### config.mk
export PLATFORM = ihp-sg13g2
export DESIGN_NAME = seg7_scan_driver_flat
export DESIGN_NICKNAME = d
export VERILOG_FILES = /design/src/rtl/seg7_scan_driver_if.sv /design/src/rtl/seg7_scan_driver.sv /design/src/flat_wrapper.sv
export SDC_FILE = /design/constraint.sdc
export NUM_CORES = 1
export LEC_CHECK = 0
export BUFFER_PORTS_ARGS = -buffer_cell sg13g2_buf_2
export CELL_PAD_IN_SITES_DETAIL_PLACEMENT = 0
export CELL_PAD_IN_SITES_GLOBAL_PLACEMENT = 1
export CORE_ASPECT_RATIO = 2
export CORE_MARGIN = 20
export CORE_UTILIZATION = 40
export DETAILED_ROUTE_END_ITERATION = 10
export MAX_ROUTING_LAYER = Metal4
export PLACE_DENSITY_LB_ADDON = 0.1
export SLEW_MARGIN = 20
export SYNTH_ARGS = -nofsm -noshare
export SYNTH_HDL_FRONTEND = slang
export SYNTH_SLANG_ARGS = --single-unit
export TNS_END_PERCENT = 20
### constraint.sdc
create_clock -name clk -period 3.65 [get_ports clk]
set_input_delay 0.73 -clock clk [delete_from_list [all_inputs] [get_ports clk]]
set_output_delay 0.73 -clock clk [all_outputs]
set_load 0.005 [all_outputs]
### src/rtl/seg7_scan_driver_if.sv
// Signal bundle for seg7_scan_driver: host-side load/data/enable lines and the
// multiplexed display drive lines. master = host, slave = scan driver.
interface seg7_scan_driver_if #(
    parameter int NUM_DIGITS = 8
);
    logic                    load;
    logic [4*NUM_DIGITS-1:0] data;
    logic [NUM_DIGITS-1:0]   dp_in;
    logic [NUM_DIGITS-1:0]   digit_en;
    logic [NUM_DIGITS-1:0]   sel;
    logic [6:0]              seg;
    logic                    dp_out;
    logic                    frame_done;

    modport master (
        output load, data, dp_in, digit_en,
        input  sel, seg, dp_out, frame_done
    );

    modport slave (
        input  load, data, dp_in, digit_en,
        output sel, seg, dp_out, frame_done
    );
endinterface

### src/rtl/seg7_scan_driver.sv
// Time-multiplexed, double-buffered common-anode 7-segment scan driver.
// Optional leading-zero blanking is built when SEG_LZB_EN is defined.
module seg7_scan_driver #(
    parameter int NUM_DIGITS  = 8,
    parameter int REFRESH_DIV = 100000
) (
    input  logic              clk,
    input  logic              rst_n,
    seg7_scan_driver_if.slave bus
);
    localparam int IW = $clog2(NUM_DIGITS);
    localparam int DW = $clog2(REFRESH_DIV);
    localparam logic [IW-1:0] IDX_LAST = IW'(NUM_DIGITS - 1);
    localparam logic [DW-1:0] DIV_LAST = DW'(REFRESH_DIV - 1);

    logic [DW-1:0]           div_cnt;
    logic [IW-1:0]           idx;
    logic [IW-1:0]           idx_nx;
    logic                    tc;
    logic                    frame_bound;

    logic [4*NUM_DIGITS-1:0] stg_data;
    logic [NUM_DIGITS-1:0]   stg_dp;
    logic [4*NUM_DIGITS-1:0] disp_data;
    logic [NUM_DIGITS-1:0]   disp_dp;
    logic [4*NUM_DIGITS-1:0] disp_data_nx;
    logic [NUM_DIGITS-1:0]   disp_dp_nx;
    logic [NUM_DIGITS-1:0]   blank_nx;

    logic [3:0]              nib;
    logic [NUM_DIGITS-1:0]   sel_q;
    logic [NUM_DIGITS-1:0]   sel_nx;
    logic [6:0]              seg_q;
    logic [6:0]              seg_nx;
    logic                    dp_q;
    logic                    dp_nx;
    logic                    fd_q;

    function automatic logic [6:0] hex7(input logic [3:0] h);
        case (h)
            4'h0: hex7 = 7'h40;
            4'h1: hex7 = 7'h79;
            4'h2: hex7 = 7'h24;
            4'h3: hex7 = 7'h30;
            4'h4: hex7 = 7'h19;
            4'h5: hex7 = 7'h12;
            4'h6: hex7 = 7'h02;
            4'h7: hex7 = 7'h78;
            4'h8: hex7 = 7'h00;
            4'h9: hex7 = 7'h10;
            4'hA: hex7 = 7'h08;
            4'hB: hex7 = 7'h03;
            4'hC: hex7 = 7'h46;
            4'hD: hex7 = 7'h21;
            4'hE: hex7 = 7'h06;
            default: hex7 = 7'h0E;
        endcase
    endfunction

    assign tc          = (div_cnt == DIV_LAST);
    assign frame_bound = tc && (idx == IDX_LAST);
    assign idx_nx      = (idx == IDX_LAST) ? '0 : idx + IW'(1);

    always_ff @(posedge clk or negedge rst_n) begin
        if (!rst_n) begin
            div_cnt <= '0;
            idx     <= IDX_LAST;
        end else begin
            div_cnt <= tc ? '0 : div_cnt + DW'(1);
            if (tc)
                idx <= idx_nx;
        end
    end

    // Staging takes every load; display only advances at a frame boundary,
    // and a coincident load lands in staging after display has copied the old value.
    always_ff @(posedge clk or negedge rst_n) begin
        if (!rst_n) begin
            stg_data  <= '0;
            stg_dp    <= '0;
            disp_data <= '0;
            disp_dp   <= '0;
        end else begin
            if (bus.load) begin
                stg_data <= bus.data;
                stg_dp   <= bus.dp_in;
            end
            if (frame_bound) begin
                disp_data <= stg_data;
                disp_dp   <= stg_dp;
            end
        end
    end

    // Outputs register on the same edge as the display swap, so look through to staging.
    assign disp_data_nx = frame_bound ? stg_data : disp_data;
    assign disp_dp_nx   = frame_bound ? stg_dp   : disp_dp;

`ifdef SEG_LZB_EN
    logic [NUM_DIGITS-1:0] lz_mask;
    logic [NUM_DIGITS-1:0] lz_nx;
    logic [NUM_DIGITS-1:0] lz_cur;
    logic                  zero_above;

    always_comb begin
        lz_nx      = '0;
        zero_above = 1'b1;
        for (int unsigned i = NUM_DIGITS - 1; i >= 1; i--) begin
            zero_above = zero_above && (stg_data[4*i +: 4] == 4'h0);
            lz_nx[i]   = zero_above && !stg_dp[i];
        end
    end

    always_ff @(posedge clk or negedge rst_n) begin
        if (!rst_n)
            lz_mask <= '0;
        else if (frame_bound)
            lz_mask <= lz_nx;
    end

    assign lz_cur   = frame_bound ? lz_nx : lz_mask;
    assign blank_nx = ~bus.digit_en | lz_cur;
`else
    assign blank_nx = ~bus.digit_en;
`endif

    always_comb begin
        nib    = disp_data_nx[idx_nx*4 +: 4];
        sel_nx = '1;
        seg_nx = 7'h7F;
        dp_nx  = 1'b1;
        if (!blank_nx[idx_nx]) begin
            sel_nx[idx_nx] = 1'b0;
            seg_nx         = hex7(nib);
            dp_nx          = ~disp_dp_nx[idx_nx];
        end
    end

    always_ff @(posedge clk or negedge rst_n) begin
        if (!rst_n) begin
            sel_q <= '1;
            seg_q <= 7'h7F;
            dp_q  <= 1'b1;
            fd_q  <= 1'b0;
        end else begin
            fd_q <= frame_bound;
            if (tc) begin
                sel_q <= sel_nx;
                seg_q <= seg_nx;
                dp_q  <= dp_nx;
            end
        end
    end

    assign bus.sel        = sel_q;
    assign bus.seg        = seg_q;
    assign bus.dp_out     = dp_q;
    assign bus.frame_done = fd_q;
endmodule
### src/flat_wrapper.sv
// flat-port wrapper written by rule: the top's interface ports become plain ports
module seg7_scan_driver_flat 
#(
    parameter int NUM_DIGITS  = 8,
    parameter int REFRESH_DIV = 100000
)
  (clk, rst_n, bus_load, bus_data, bus_dp_in, bus_digit_en, bus_sel, bus_seg, bus_dp_out, bus_frame_done);
  seg7_scan_driver_if #(.NUM_DIGITS(NUM_DIGITS)) bus_i ();
  input  logic clk;
  input  logic rst_n;
  input wire logic [$bits(bus_i.load)-1:0] bus_load;
  input wire logic [$bits(bus_i.data)-1:0] bus_data;
  input wire logic [$bits(bus_i.dp_in)-1:0] bus_dp_in;
  input wire logic [$bits(bus_i.digit_en)-1:0] bus_digit_en;
  output wire logic [$bits(bus_i.sel)-1:0] bus_sel;
  output wire logic [$bits(bus_i.seg)-1:0] bus_seg;
  output wire logic [$bits(bus_i.dp_out)-1:0] bus_dp_out;
  output wire logic [$bits(bus_i.frame_done)-1:0] bus_frame_done;
  assign bus_i.load = bus_load;
  assign bus_i.data = bus_data;
  assign bus_i.dp_in = bus_dp_in;
  assign bus_i.digit_en = bus_digit_en;
  assign bus_sel = bus_i.sel;
  assign bus_seg = bus_i.seg;
  assign bus_dp_out = bus_i.dp_out;
  assign bus_frame_done = bus_i.frame_done;
  seg7_scan_driver #(.NUM_DIGITS(NUM_DIGITS), .REFRESH_DIV(REFRESH_DIV)) u_core (.clk(clk), .rst_n(rst_n), .bus(bus_i));
endmodule
==> results by group, run 1 <==
Status
  • Failing checks: fanout limit
  • Status: finished with violations

Die
  • Initial Util: about two fifths
  • Tap Count: 0
  • IO Count: 68
  • Die Y: approximately 260 um
  • Die W: approximately 150 um
  • FP Rows: 58
  • DIE AREA: about 0.040 mm2
  • Core ar.: approximately 0.024 mm2

Critical path
  • CP endpoint kind: flop
  • R2r setup slk: between 1 and 1.5 ns
  • Bufs and invs on worst path: 3
  • Startpoint Class: flop
  • Critical Path Fanout Max: 8
  • Slowest-stage cell, CP: nor3_1
  • Worst path arrival time: 2.47 ns
  • Critical R2R Capture: u_core.disp_data[7]$_DFF_PN0_
  • Critical path's largest stage delay: approximately 0.46 ns
  • Top cell by count, worst path: buf_1
  • Critical path depth: 7
  • Kind of critical path: flop to flop
  • Worst Path Required: between 3 and 4 ns
  • RR Startpoint: u_core.div_cnt[9]$_DFF_PN0_
  • Worst R2R Path Depth: 7
  • Worst-path cell chain: nor2b_1 -> nand4_1 -> nor3_1 -> buf_2 -> buf_1 -> buf_1 -> mux2_1
  • Delay-heaviest family, CP: simple AND/OR/NAND/NOR gates

Timing
  • Fin Setup TNS: 0 ns
  • Setup violators final: 0
  • Slew @ Worst Pin: 0.442 ns
  • Period utilisation layout: 61.0%
  • Hold Vio Cnt, Final: 0
  • RSZ-0062 raised after global routing: no
  • Clk_skew: between 0.008 and 0.009 ns
  • Max-fanout violation count: 1
  • Slew margin rel.: roughly 82%
  • Minimum clock period: around 2.2 ns
  • Final WS setup: about 1.4 ns
  • Pins Over Slew Limit: 0
  • Peak Freq: about 450 MHz

Power and ir drop
  • Power per cell area: 300 mW/mm2
  • Leakage: between 800 and 900 nW
  • Total power draw: between 3 and 4 mW
  • Max IR drop VDD: about 4500 uV

Route
  • WL per Instance: about 28 um
  • Antenna Nets Post-Route: 0
  • DR iter-0 viols: around 140
  • TritonRoute pass-1 iters: 4
  • Routed WL: roughly 17,000 um
  • Vias/cell: 6.09
  • DRC errors left: 0
  • Vias: between 3,000 and 4,000

Clock tree
  • Inserted Clock Buffers: slightly below 50
  • CTS resizes: 0
  • Clock Path Buffers: 3
  • Clk sinks: between 100 and 150
  • Clock slew at reported path FFs: about 0.020 ns
  • Post-CTS Setup Repair Bufs: 0
  • H-tree levels: 5
  • Worst-skew pair later-pin latency: between 0.3 and 0.4 ns
  • Root buffer cell: buf_8
  • # hold bufs at CTS: 0
  • CTS tree: done

Worst hold path
  • Hold Crit Class: flop to flop
  • Hold Crit Endpoint: u_core.bus.seg[6]$_DFFE_PN1P_
  • Worst hold path depth: 2
  • Hold_sp: u_core.bus.seg[6]$_DFFE_PN1P_

Finish
  • Non-filler instance count after layout: around 600
  • ANT cells: 0
  • Nets: 650
  • Area Growth Syn to Fin: 21.7%
  • Cell area after layout: 0.0121 mm2
  • Share of cells above drive strength 1: 19.7%

Synth
  • Seq/Total Area, Yosys: 57.4%
  • Area leader, netlist: dfrbpq_1
  • Top cells by count, synth: dfrbpq_1, mux2_1, nand2_1
  • Yosys cell types: 30
  • Yosys top cell area share: about 57%
  • Synth Flop Type: dfrbpq_1
  • Syn Area/Cell: about 21 um2
  • FF+latch count, synth: 117
  • Ys Warns: 1
  • Count leader, synth: dfrbpq_1
  • Cell Area, Synth: between 0.009 and 0.01 mm2
  • Main area contributors after synthesis: dfrbpq_1, mux2_1, o21ai_1
  • Mapped Nets: approximately 520
  • Synth Instances: about 470

Place
  • Port bufs: 67
  • Area post-placement: about 0.011 mm2
  • GP Congestion: 0.630
  • Placed Cells incl. Taps: ~550
  • Hpwl dp: between 10,000 and 15,000 um
  • DP Worst Slack: around 1.4 ns

Run
  • Max Cap Viol: 0

Global route
  • GR Util All Layers: ~8.6%
  • First-pass GRT wire length: around 27,000 um
  • Largest net degree at the start of global routing: 17
  • Vias in the first global route: around 4,000
  • Initial antenna violation count: 0
  • Total gr overflow: 0
cell usage in the layout, fill, tap and decap left out, types with 4 or more instances in the layout:
master	n
buf_8	33
buf_16	16
inv_1	37
xnor2_1	14
mux4_1	6
o21ai_1	33
nand2b_1	6
nand4_1	20
and4_1	8
nor2_1	18
mux2_1	88
and2_1	8
or3_1	4
nand3_1	12
a21oi_1	10
nor2b_1	4
dfrbpq_1	117
buf_1	46
xor2_1	4
buf_2	68
nand2_1	36
nor3_1	7
where the power goes:
group | switching [mW] | internal [mW]
Clock | 0.502 | 1.30
Sequential | 0.0164 | 1.75
Combinational | 0.0329 | 0.0461
Total | 0.551 | 3.10
cell families after synthesis:
group                     share of synthesized area, %
and+or+nand+nor                                   12.1
DFF                                               57.4
muxes                                             18.3
buffers and inverters                             4.93
AOI/OAI and AO/OA                                 4.69
xor gates and xnor gates                          2.62
metal layers:
metal	wire length [um]	vias to the layer above	GRT usage [%]
Metal5	0	-	-
Metal3	6920	26	8.52
Metal1	-	2011	-
Metal2	10100	1666	17.3
Metal4	217	0	0
layout make-up:
class / instances / area [um2]
sequential: 117 / 5730
fill: 1384 / 12300
clock inverter: 11 / 59.9
inverter: 26 / 142
multi-input combinational: 291 / 3760
clock buffer: 49 / 1500
timing repair buffer: 114 / 951
metrics by stage:
step / utilization [%] / hold slack, ns
after floorplan: - / 0.259
after global placement: 43.3 / 0.270
after detailed placement: 43.3 / 0.276
after CTS: 49.8 / 0.283
after global routing: 49.8 / 0.301
final: 49.8 / 0.277
state kept, by name, summed over array words and instances (netlist names):
| signal | flops |
|---|---|
| u_core.bus.frame_done | 1 |
| u_core.disp_dp | 8 |
| u_core.bus.seg | 7 |
| u_core.idx | 3 |
| u_core.bus.sel | 8 |
| u_core.bus.dp_out | 1 |
| u_core.div_cnt | 17 |
| u_core.disp_data | 32 |
| u_core.stg_data | 32 |
| u_core.stg_dp | 8 |
worst max path at each step:
stage | startpoint | endpoint | slack [ns]
2_1_floorplan | u_core.div_cnt[0]$_DFF_PN0_ | u_core.div_cnt[16]$_DFF_PN0_ | 2.15
3_3_place_gp | u_core.div_cnt[9]$_DFF_PN0_ | u_core.disp_data[8]$_DFF_PN0_ | 1.49
3_5_place_dp | u_core.div_cnt[9]$_DFF_PN0_ | u_core.disp_data[7]$_DFF_PN0_ | 1.41
4_1_cts | u_core.div_cnt[9]$_DFF_PN0_ | u_core.disp_data[7]$_DFF_PN0_ | 1.40
5_1_grt | u_core.div_cnt[9]$_DFF_PN0_ | u_core.disp_data[7]$_DFF_PN0_ | 1.19
6_report | u_core.div_cnt[9]$_DFF_PN0_ | u_core.disp_data[7]$_DFF_PN0_ | 1.42
worst register-to-register path, stage by stage (launching register included):
cell and delay, ns:
dfrbpq_1 0.23, nor2b_1 0.19, nand4_1 0.39, nor3_1 0.46
buf_2 0.24, buf_1 0.16, buf_1 0.23, mux2_1 0.21
Power figures use the tool's default switching activity.
==> run 2: changes to the inputs <==
--- a/config.mk
+++ b/config.mk
@@ -5,6 +5,7 @@
 export SDC_FILE = /design/constraint.sdc
 export NUM_CORES = 1
 export LEC_CHECK = 0
+export ABC_AREA = 1
 export BUFFER_PORTS_ARGS = -buffer_cell sg13g2_buf_2
 export CELL_PAD_IN_SITES_DETAIL_PLACEMENT = 0
 export CELL_PAD_IN_SITES_GLOBAL_PLACEMENT = 1
==> constraint.sdc (replaced) <==
create_clock -name clk -period 1.8 [get_ports clk]
set_input_delay 0.36 -clock clk [delete_from_list [all_inputs] [get_ports clk]]
set_output_delay 0.36 -clock clk [all_outputs]
set_load 0.005 [all_outputs]
==> run 2 against run 1 <==
The flow finishes with violations (fanout limit, setup timing); worst hold slack got worse by 0.12 ns; maximum frequency grew 17%; sequential power increased by 100%; wire length up 23%; largest power group unchanged; non-clock buffer count rose by 80; flip-flop and latch count unchanged; synthesized area down 0.29%; synthesized cell count is 25% higher; clock power grew 100%; clock skew grew 0.0018 ns; critical path type unchanged.
==> results by group, run 2 <==
Synth
  • Synth Instances: approximately 590
  • Yosys cell types: 27
  • Cell Area, Synth: ~0.010 mm2
  • Count leader, synth: nand2_1
  • Synth Flop Type: dfrbpq_1
  • Area leader, netlist: dfrbpq_1
  • Syn Area/Cell: ~17 um2
  • Ys Warns: 1
  • Top cells by count, synth: nand2_1, dfrbpq_1, inv_1
  • FF+latch count, synth: 117
  • Main area contributors after synthesis: dfrbpq_1, nand2_1, mux2_1
  • Seq/Total Area, Yosys: 57.6%
  • Yosys top cell area share: a little under three fifths
  • Mapped Nets: 640

Die
  • Die Y: roughly 260 um
  • Tap Count: 0
  • Core ar.: about 0.024 mm2
  • Initial Util: roughly two fifths
  • IO Count: 68
  • FP Rows: 58
  • Die W: 152 um
  • DIE AREA: about 0.04 mm2

Timing
  • Pins Over Slew Limit: 0
  • Minimum clock period: roughly 1.9 ns
  • Setup violators final: 7
  • Clk_skew: 0.0102 ns
  • Peak Freq: around 530 MHz
  • Hold Vio Cnt, Final: 0
  • Slew @ Worst Pin: between 0.2 and 0.3 ns
  • Period utilisation layout: 106%
  • RSZ-0062 raised after global routing: yes
  • Slew margin rel.: about nine tenths
  • Final WS setup: -0.101 ns
  • Max-fanout violation count: 1

Clock tree
  • Clock slew at reported path FFs: around 0.020 ns
  • H-tree levels: 5
  • Clock Path Buffers: 3
  • # hold bufs at CTS: 0
  • Worst-skew pair later-pin latency: 0.37 ns
  • Root buffer cell: buf_8
  • Clk sinks: 117
  • CTS tree: done
  • Inserted Clock Buffers: 49

Route
  • Routed Metal3 length: ~8000 um
  • DR iter-0 viols: about 260
  • Metal4 WL: ~600 um
  • Vias/cell: roughly 5.7
  • Routed WL: around 21,000 um
  • Metal2 wire length: ~13,000 um
  • Antenna Nets Post-Route: 0
  • WL per Instance: roughly 26 um
  • TritonRoute pass-1 iters: 4
  • Vias: roughly 4,600
  • DRC errors left: 0

Critical path
  • CP endpoint kind: flop
  • RR Startpoint: u_core.div_cnt[14]$_DFF_PN0_
  • Worst Path Required: 2.05 ns
  • R2r setup slk: -0.10 ns
  • Critical Path Fanout Max: 7
  • Startpoint Class: flop
  • Critical R2R Capture: u_core.bus.seg[6]$_DFFE_PN1P_
  • Worst path arrival time: between 2 and 2.5 ns
  • Kind of critical path: flop to flop
  • Worst R2R Path Depth: 17

Run
  • Max Cap Viol: 0

Global route
  • Vias in the first global route: around 5,000
  • First-pass GRT wire length: ~33,000 um
  • Largest net degree at the start of global routing: 17
  • GR Util All Layers: about a tenth
  • Total gr overflow: 0
  • Initial antenna violation count: 0

Finish
  • Most frequent cells in the layout: nand2_1, dfrbpq_1, buf_1, buf_2, inv_1
  • Biggest regs: u_core.disp_data x32, u_core.stg_data x32, u_core.div_cnt x17
  • Commonest non-fill, non-tap cell in the layout: nand2_1
  • Share of cells above drive strength 1: a little under a quarter
  • Area Growth Syn to Fin: 30.7%
  • Nets: between 800 and 900
  • Non-filler instance count after layout: just over 800
  • ANT cells: 0

Worst hold path
  • Hold Crit Class: primary input to flop
  • Hold Crit Endpoint: u_core.stg_data[27]$_DFFE_PN0P_
  • Worst hold path depth: 3
  • Hold_sp: bus_data[27]

Power and ir drop
  • Total power draw: between 7 and 8 mW
  • Leakage: around 790 nW
  • Power per cell area: about 570 mW/mm2
  • Max IR drop VDD: roughly 7900 uV

Place
  • GP Congestion: about 0.64
  • Hpwl dp: around 16,000 um
  • Port bufs: 67
  • Placed Cells incl. Taps: approximately 750
  • DP Worst Slack: -0.158 ns

Status
  • Failing checks: fanout limit, setup timing
  • Status: finished with violations
==> run 2: changes by cell type in the layout (fill, tap and decap cells not counted), sizes merged, moves of 10 or more <==
cell	before	now
a21oi	10	20
buf	163	243
inv	37	68
mux2	88	27
nand2	36	168
nor2	19	32
nor2b	4	15
o21ai	33	43
==> run 2: cell families (layout without fill, tap and decap cells) <==
family          after synthesis  after routing  share of synthesized area (%)
compound gates               70             70                           6.52
buf+inv                      87            311                           6.34
simple gates                276            276                           22.9
flops                       117            117                           57.6
xor+xnor                     12             12                           1.75
mux                          27             27                           4.92
==> run 2: what timing repair did <==
action                                 CTS  global route
setup buffers                            2             5
endpoints found under the hold margin    0             0
gates resized for setup                  9            23
pin swaps                               11            21
setup endpoints to repair                7            10
gates cloned                             0             0
==> run 2: worst max path at each step <==
stage | start | end | slack (ns) | cells past startpoint
after floorplan | u_core.div_cnt[0]$_DFF_PN0_ | u_core.div_cnt[16]$_DFF_PN0_ | 0.18 | 17
after global placement | u_core.div_cnt[14]$_DFF_PN0_ | u_core.bus.seg[5]$_DFFE_PN1P_ | -0.13 | 17
after CTS | u_core.div_cnt[9]$_DFF_PN0_ | u_core.bus.seg[0]$_DFFE_PN1P_ | -0.11 | 17
after detailed placement | u_core.div_cnt[14]$_DFF_PN0_ | u_core.bus.seg[0]$_DFFE_PN1P_ | -0.16 | 16
final | u_core.div_cnt[14]$_DFF_PN0_ | u_core.bus.seg[6]$_DFFE_PN1P_ | -0.10 | 17
after global routing | u_core.div_cnt[14]$_DFF_PN0_ | u_core.bus.seg[6]$_DFFE_PN1P_ | -0.27 | 16
==> run 2: critical path, cell delays in order, from the launching register on <==
cell and delay [ns]:
dfrbpq_2 0.19, nor2_2 0.07, nand3_1 0.15, nor2_2 0.11, nand3_1 0.14, buf_8 0.13
buf_8 0.08, buf_1 0.07, nand2_1 0.05, nand2_1 0.09, nand2_1 0.05, nand3_1 0.10
nor2b_2 0.11, nor2_2 0.08, nor2_1 0.13, a21oi_2 0.08, o21ai_1 0.06, nand2_1 0.08
==> run 2: final cells by class <==
type | count | area (um2)
multi-input combinational | 385 | 3660
clock buffer | 49 | 1500
sequential | 117 | 5740
clock inverter | 11 | 59.9
inverter | 57 | 318
fill | 1412 | 11400
timing repair buffer | 194 | 1730
==> run 2: power by group <==
part           internal (mW)  switching (mW)
combinational         0.0821          0.0812
sequential              3.54          0.0274
clock                   2.65            1.04
total                   6.27            1.15
==> run 2: metal layers <==
metal | part of all wire, % | global-route usage, % | up-vias
Metal5 | 0 | - | -
Metal4 | 2.8 | 0.197 | 0
Metal3 | 38 | 10.4 | 63
Metal2 | 59 | 20.8 | 2090
Metal1 | - | - | 2447
==> run 2: per-stage QoR <==
step	utilization [%]	hold WS, ns	TNS (ns)	cell area (um2)
finish	53.3	0.160	-0.435	13000
global route	53.3	0.138	-1.73	13000
CTS	52.7	0.136	-0.723	12900
detailed placement	46.1	0.279	-0.959	11300
global placement	46.1	0.271	-0.819	11300
floorplan	-	0.258	0	9950
==> run 3: changes to the inputs <==
--- a/config.mk
+++ b/config.mk
@@ -5,13 +5,14 @@
 export SDC_FILE = /design/constraint.sdc
 export NUM_CORES = 1
 export LEC_CHECK = 0
-export ABC_AREA = 1
 export BUFFER_PORTS_ARGS = -buffer_cell sg13g2_buf_2
+export CAP_MARGIN = 20
 export CELL_PAD_IN_SITES_DETAIL_PLACEMENT = 0
 export CELL_PAD_IN_SITES_GLOBAL_PLACEMENT = 1
 export CORE_ASPECT_RATIO = 2
 export CORE_MARGIN = 20
 export CORE_UTILIZATION = 40
+export CTS_CLUSTER_SIZE = 5
 export DETAILED_ROUTE_END_ITERATION = 10
 export MAX_ROUTING_LAYER = Metal4
 export PLACE_DENSITY_LB_ADDON = 0.1
==> run 3 against run 2 <==
The run ends with fanout limit unresolved; maximum frequency is 16% higher; wire length is 16% lower; sequential power hardly changed; largest power group unchanged.
==> results by group, run 3 (same netlist as run 1, synthesis figures left out) <==
Die
  • Core ar.: ~0.024 mm2
  • Tap Count: 0
  • FP Rows: 58
  • Die Y: 263 um
  • DIE AREA: around 0.04 mm2
  • IO Count: a little under 70
  • Die W: 152 um
  • Initial Util: 40.9%

Finish
  • Sequential Area: between 0.005 and 0.006 mm2
  • Biggest regs: u_core.disp_data x32, u_core.stg_data x32, u_core.div_cnt x17
  • Share of cells above drive strength 1: around a fifth
  • Filler Cells Inserted: approximately 1,300
  • Commonest non-fill, non-tap cell in the layout: dfrbpq_1
  • Area of the multi-input gates: ~0.0038 mm2
  • Most frequent cells in the layout: dfrbpq_1, mux2_1, buf_2, buf_1
  • Area Growth Syn to Fin: 25.4%
  • Nets: approximately 700
  • Layout Utilization: between 50% and 60%
  • ANT cells: 0

Clock tree
  • Worst-skew pair later-pin latency: approximately 0.36 ns
  • H-tree levels: 5
  • # hold bufs at CTS: 0
  • Clock Path Buffers: 3
  • Root buffer cell: buf_8
  • CTS tree: done
  • Inserted Clock Buffers: a little under 50
  • Clock slew at reported path FFs: around 0.020 ns
  • Clk sinks: approximately 120
  • CTS resizes: 0
  • Post-CTS Setup Repair Bufs: 0

Route
  • Metal2 wire length: a little over 10,000 um
  • DRC errors left: 0
  • TritonRoute pass-1 iters: 4
  • Antenna Nets Post-Route: 0
  • DR iter-0 viols: 193
  • Vias: between 3,000 and 4,000
  • Routed Metal3 length: ~7000 um
  • Metal4 WL: 459 um
  • Routed WL: between 15,000 and 20,000 um
  • WL per Instance: 27.6 um
  • Vias/cell: ~5.9

Run
  • Max Cap Viol: 0

Global route
  • Vias in the first global route: slightly above 4,000
  • Total gr overflow: 0
  • Largest net degree at the start of global routing: 17
  • First-pass GRT wire length: ~28,000 um
  • Initial antenna violation count: 0
  • GR Util All Layers: 8.79%

Place
  • Hpwl dp: roughly 14,000 um
  • Port bufs: 67
  • GP Congestion: 0.637

Timing
  • Clk_skew: 0.00444 ns
  • Hold Vio Cnt, Final: 0
  • Worst hold margin: between 0.15 and 0.2 ns
  • Max-fanout violation count: 1
  • Period utilisation layout: about nine tenths
  • Minimum clock period: 1.64 ns
  • Fin Setup TNS: 0 ns
  • Pins Over Slew Limit: 0
  • RSZ-0062 raised after global routing: yes
  • Slew @ Worst Pin: roughly 0.24 ns
  • Slew margin rel.: approximately nine tenths
  • Setup violators final: 0
  • Peak Freq: 609 MHz

Critical path
  • Top cell by count, worst path: and4_1
  • Slowest-stage cell, CP: and4_1
  • Critical Path Fanout Max: 5
  • Worst Path Required: 2.04 ns
  • Worst-path cell chain: and4_1 -> buf_1 -> nand4_1 -> nor3_2 -> and4_1 -> and4_1 -> xnor2_1 -> nor2_1
  • Kind of critical path: flop to flop
  • Source of the critical timing path: u_core.div_cnt[0]$_DFF_PN0_
  • Startpoint Class: flop
  • Critical path's largest stage delay: between 0.2 and 0.3 ns
  • RR Startpoint: u_core.div_cnt[0]$_DFF_PN0_
  • Worst path arrival time: 1.88 ns
  • CP endpoint kind: flop

Status
  • Failing checks: fanout limit
  • Status: finished with violations

Worst hold path
  • Hold Crit Class: primary input to flop
  • Hold_sp: bus_data[30]

Power and ir drop
  • Power per cell area: 590 mW/mm2
  • Leakage: 839 nW
  • Max IR drop VDD: around 5300 uV
[run 3: cell types whose count changed in the layout (fill, tap and decap cells not counted), moves of 8 or more]
| cell | previous run | this run |
|---|---|---|
| a21oi_1 | 18 | 10 |
| and4_1 | 0 | 8 |
| buf_1 | 95 | 67 |
| buf_2 | 88 | 77 |
| inv_1 | 64 | 37 |
| mux2_1 | 27 | 88 |
| nand2_1 | 152 | 36 |
| nand2_2 | 16 | 0 |
| nand4_1 | 29 | 20 |
| nor2_2 | 13 | 1 |
| o21ai_1 | 43 | 33 |
| xnor2_1 | 5 | 14 |
[run 3: final cells by class]
type	count	area share (%)
Clock inverter	11	0.478
Multi-Input combinational cell	291	30.0
Timing Repair Buffer	151	10.6
Sequential cell	117	45.8
Clock buffer	49	12.0
Inverter	26	1.13
[run 3: path summary, 6_finish.rpt]
kind                                                    to  slack (ns)  cells after the start
setup / recovery              u_core.div_cnt[16]$_DFF_PN0_        0.16                      8
hold / removal             u_core.stg_data[30]$_DFFE_PN0P_        0.19                      2
setup reg to reg              u_core.div_cnt[16]$_DFF_PN0_        0.16                      8
hold reg to reg              u_core.bus.sel[4]$_DFFE_PN1P_        0.28                      2
max in group asynchronous      u_core.disp_dp[4]$_DFF_PN0_        1.01                      4
min in group asynchronous     u_core.stg_dp[5]$_DFFE_PN0P_        0.36                      2
[run 3: worst max-delay path, delay by kind of cell, from the launching register on]
family	cells	cell delay, ns
simple gates	6	1.11
flops	1	0.22
buf+inv	1	0.11
xor+xnor	1	0.09
[run 3: stage by stage]
| step | cells | area [um2] | power (mW) | worst slack (ns) |
|---|---|---|---|---|
| global route | 645 | 12500 | 7.59 | -0.00321 |
| finish | 645 | 12500 | 7.39 | 0.159 |
| CTS | 642 | 12500 | 7.44 | 0.0454 |
| detailed placement | 582 | 10900 | 3.77 | 0.0635 |
| floorplan | 471 | 9980 | 3.66 | 0.302 |
| global placement | 582 | 10900 | 3.76 | 0.0698 |
[run 3: report_power, final]
group	switching (mW)	total [mW]	internal, mW
combinational	0.0680	0.164	0.0960
clock	1.01	3.65	2.65
sequential	0.0332	3.58	3.54
[run 3: routing by layer]
metal | vias to the layer above | share of wire [%] | GRT usage (%)
Metal5 | - | 0 | -
Metal4 | 0 | 2.6 | 0
Metal3 | 44 | 39 | 8.78
Metal2 | 1649 | 58 | 17.6
Metal1 | 2093 | - | -
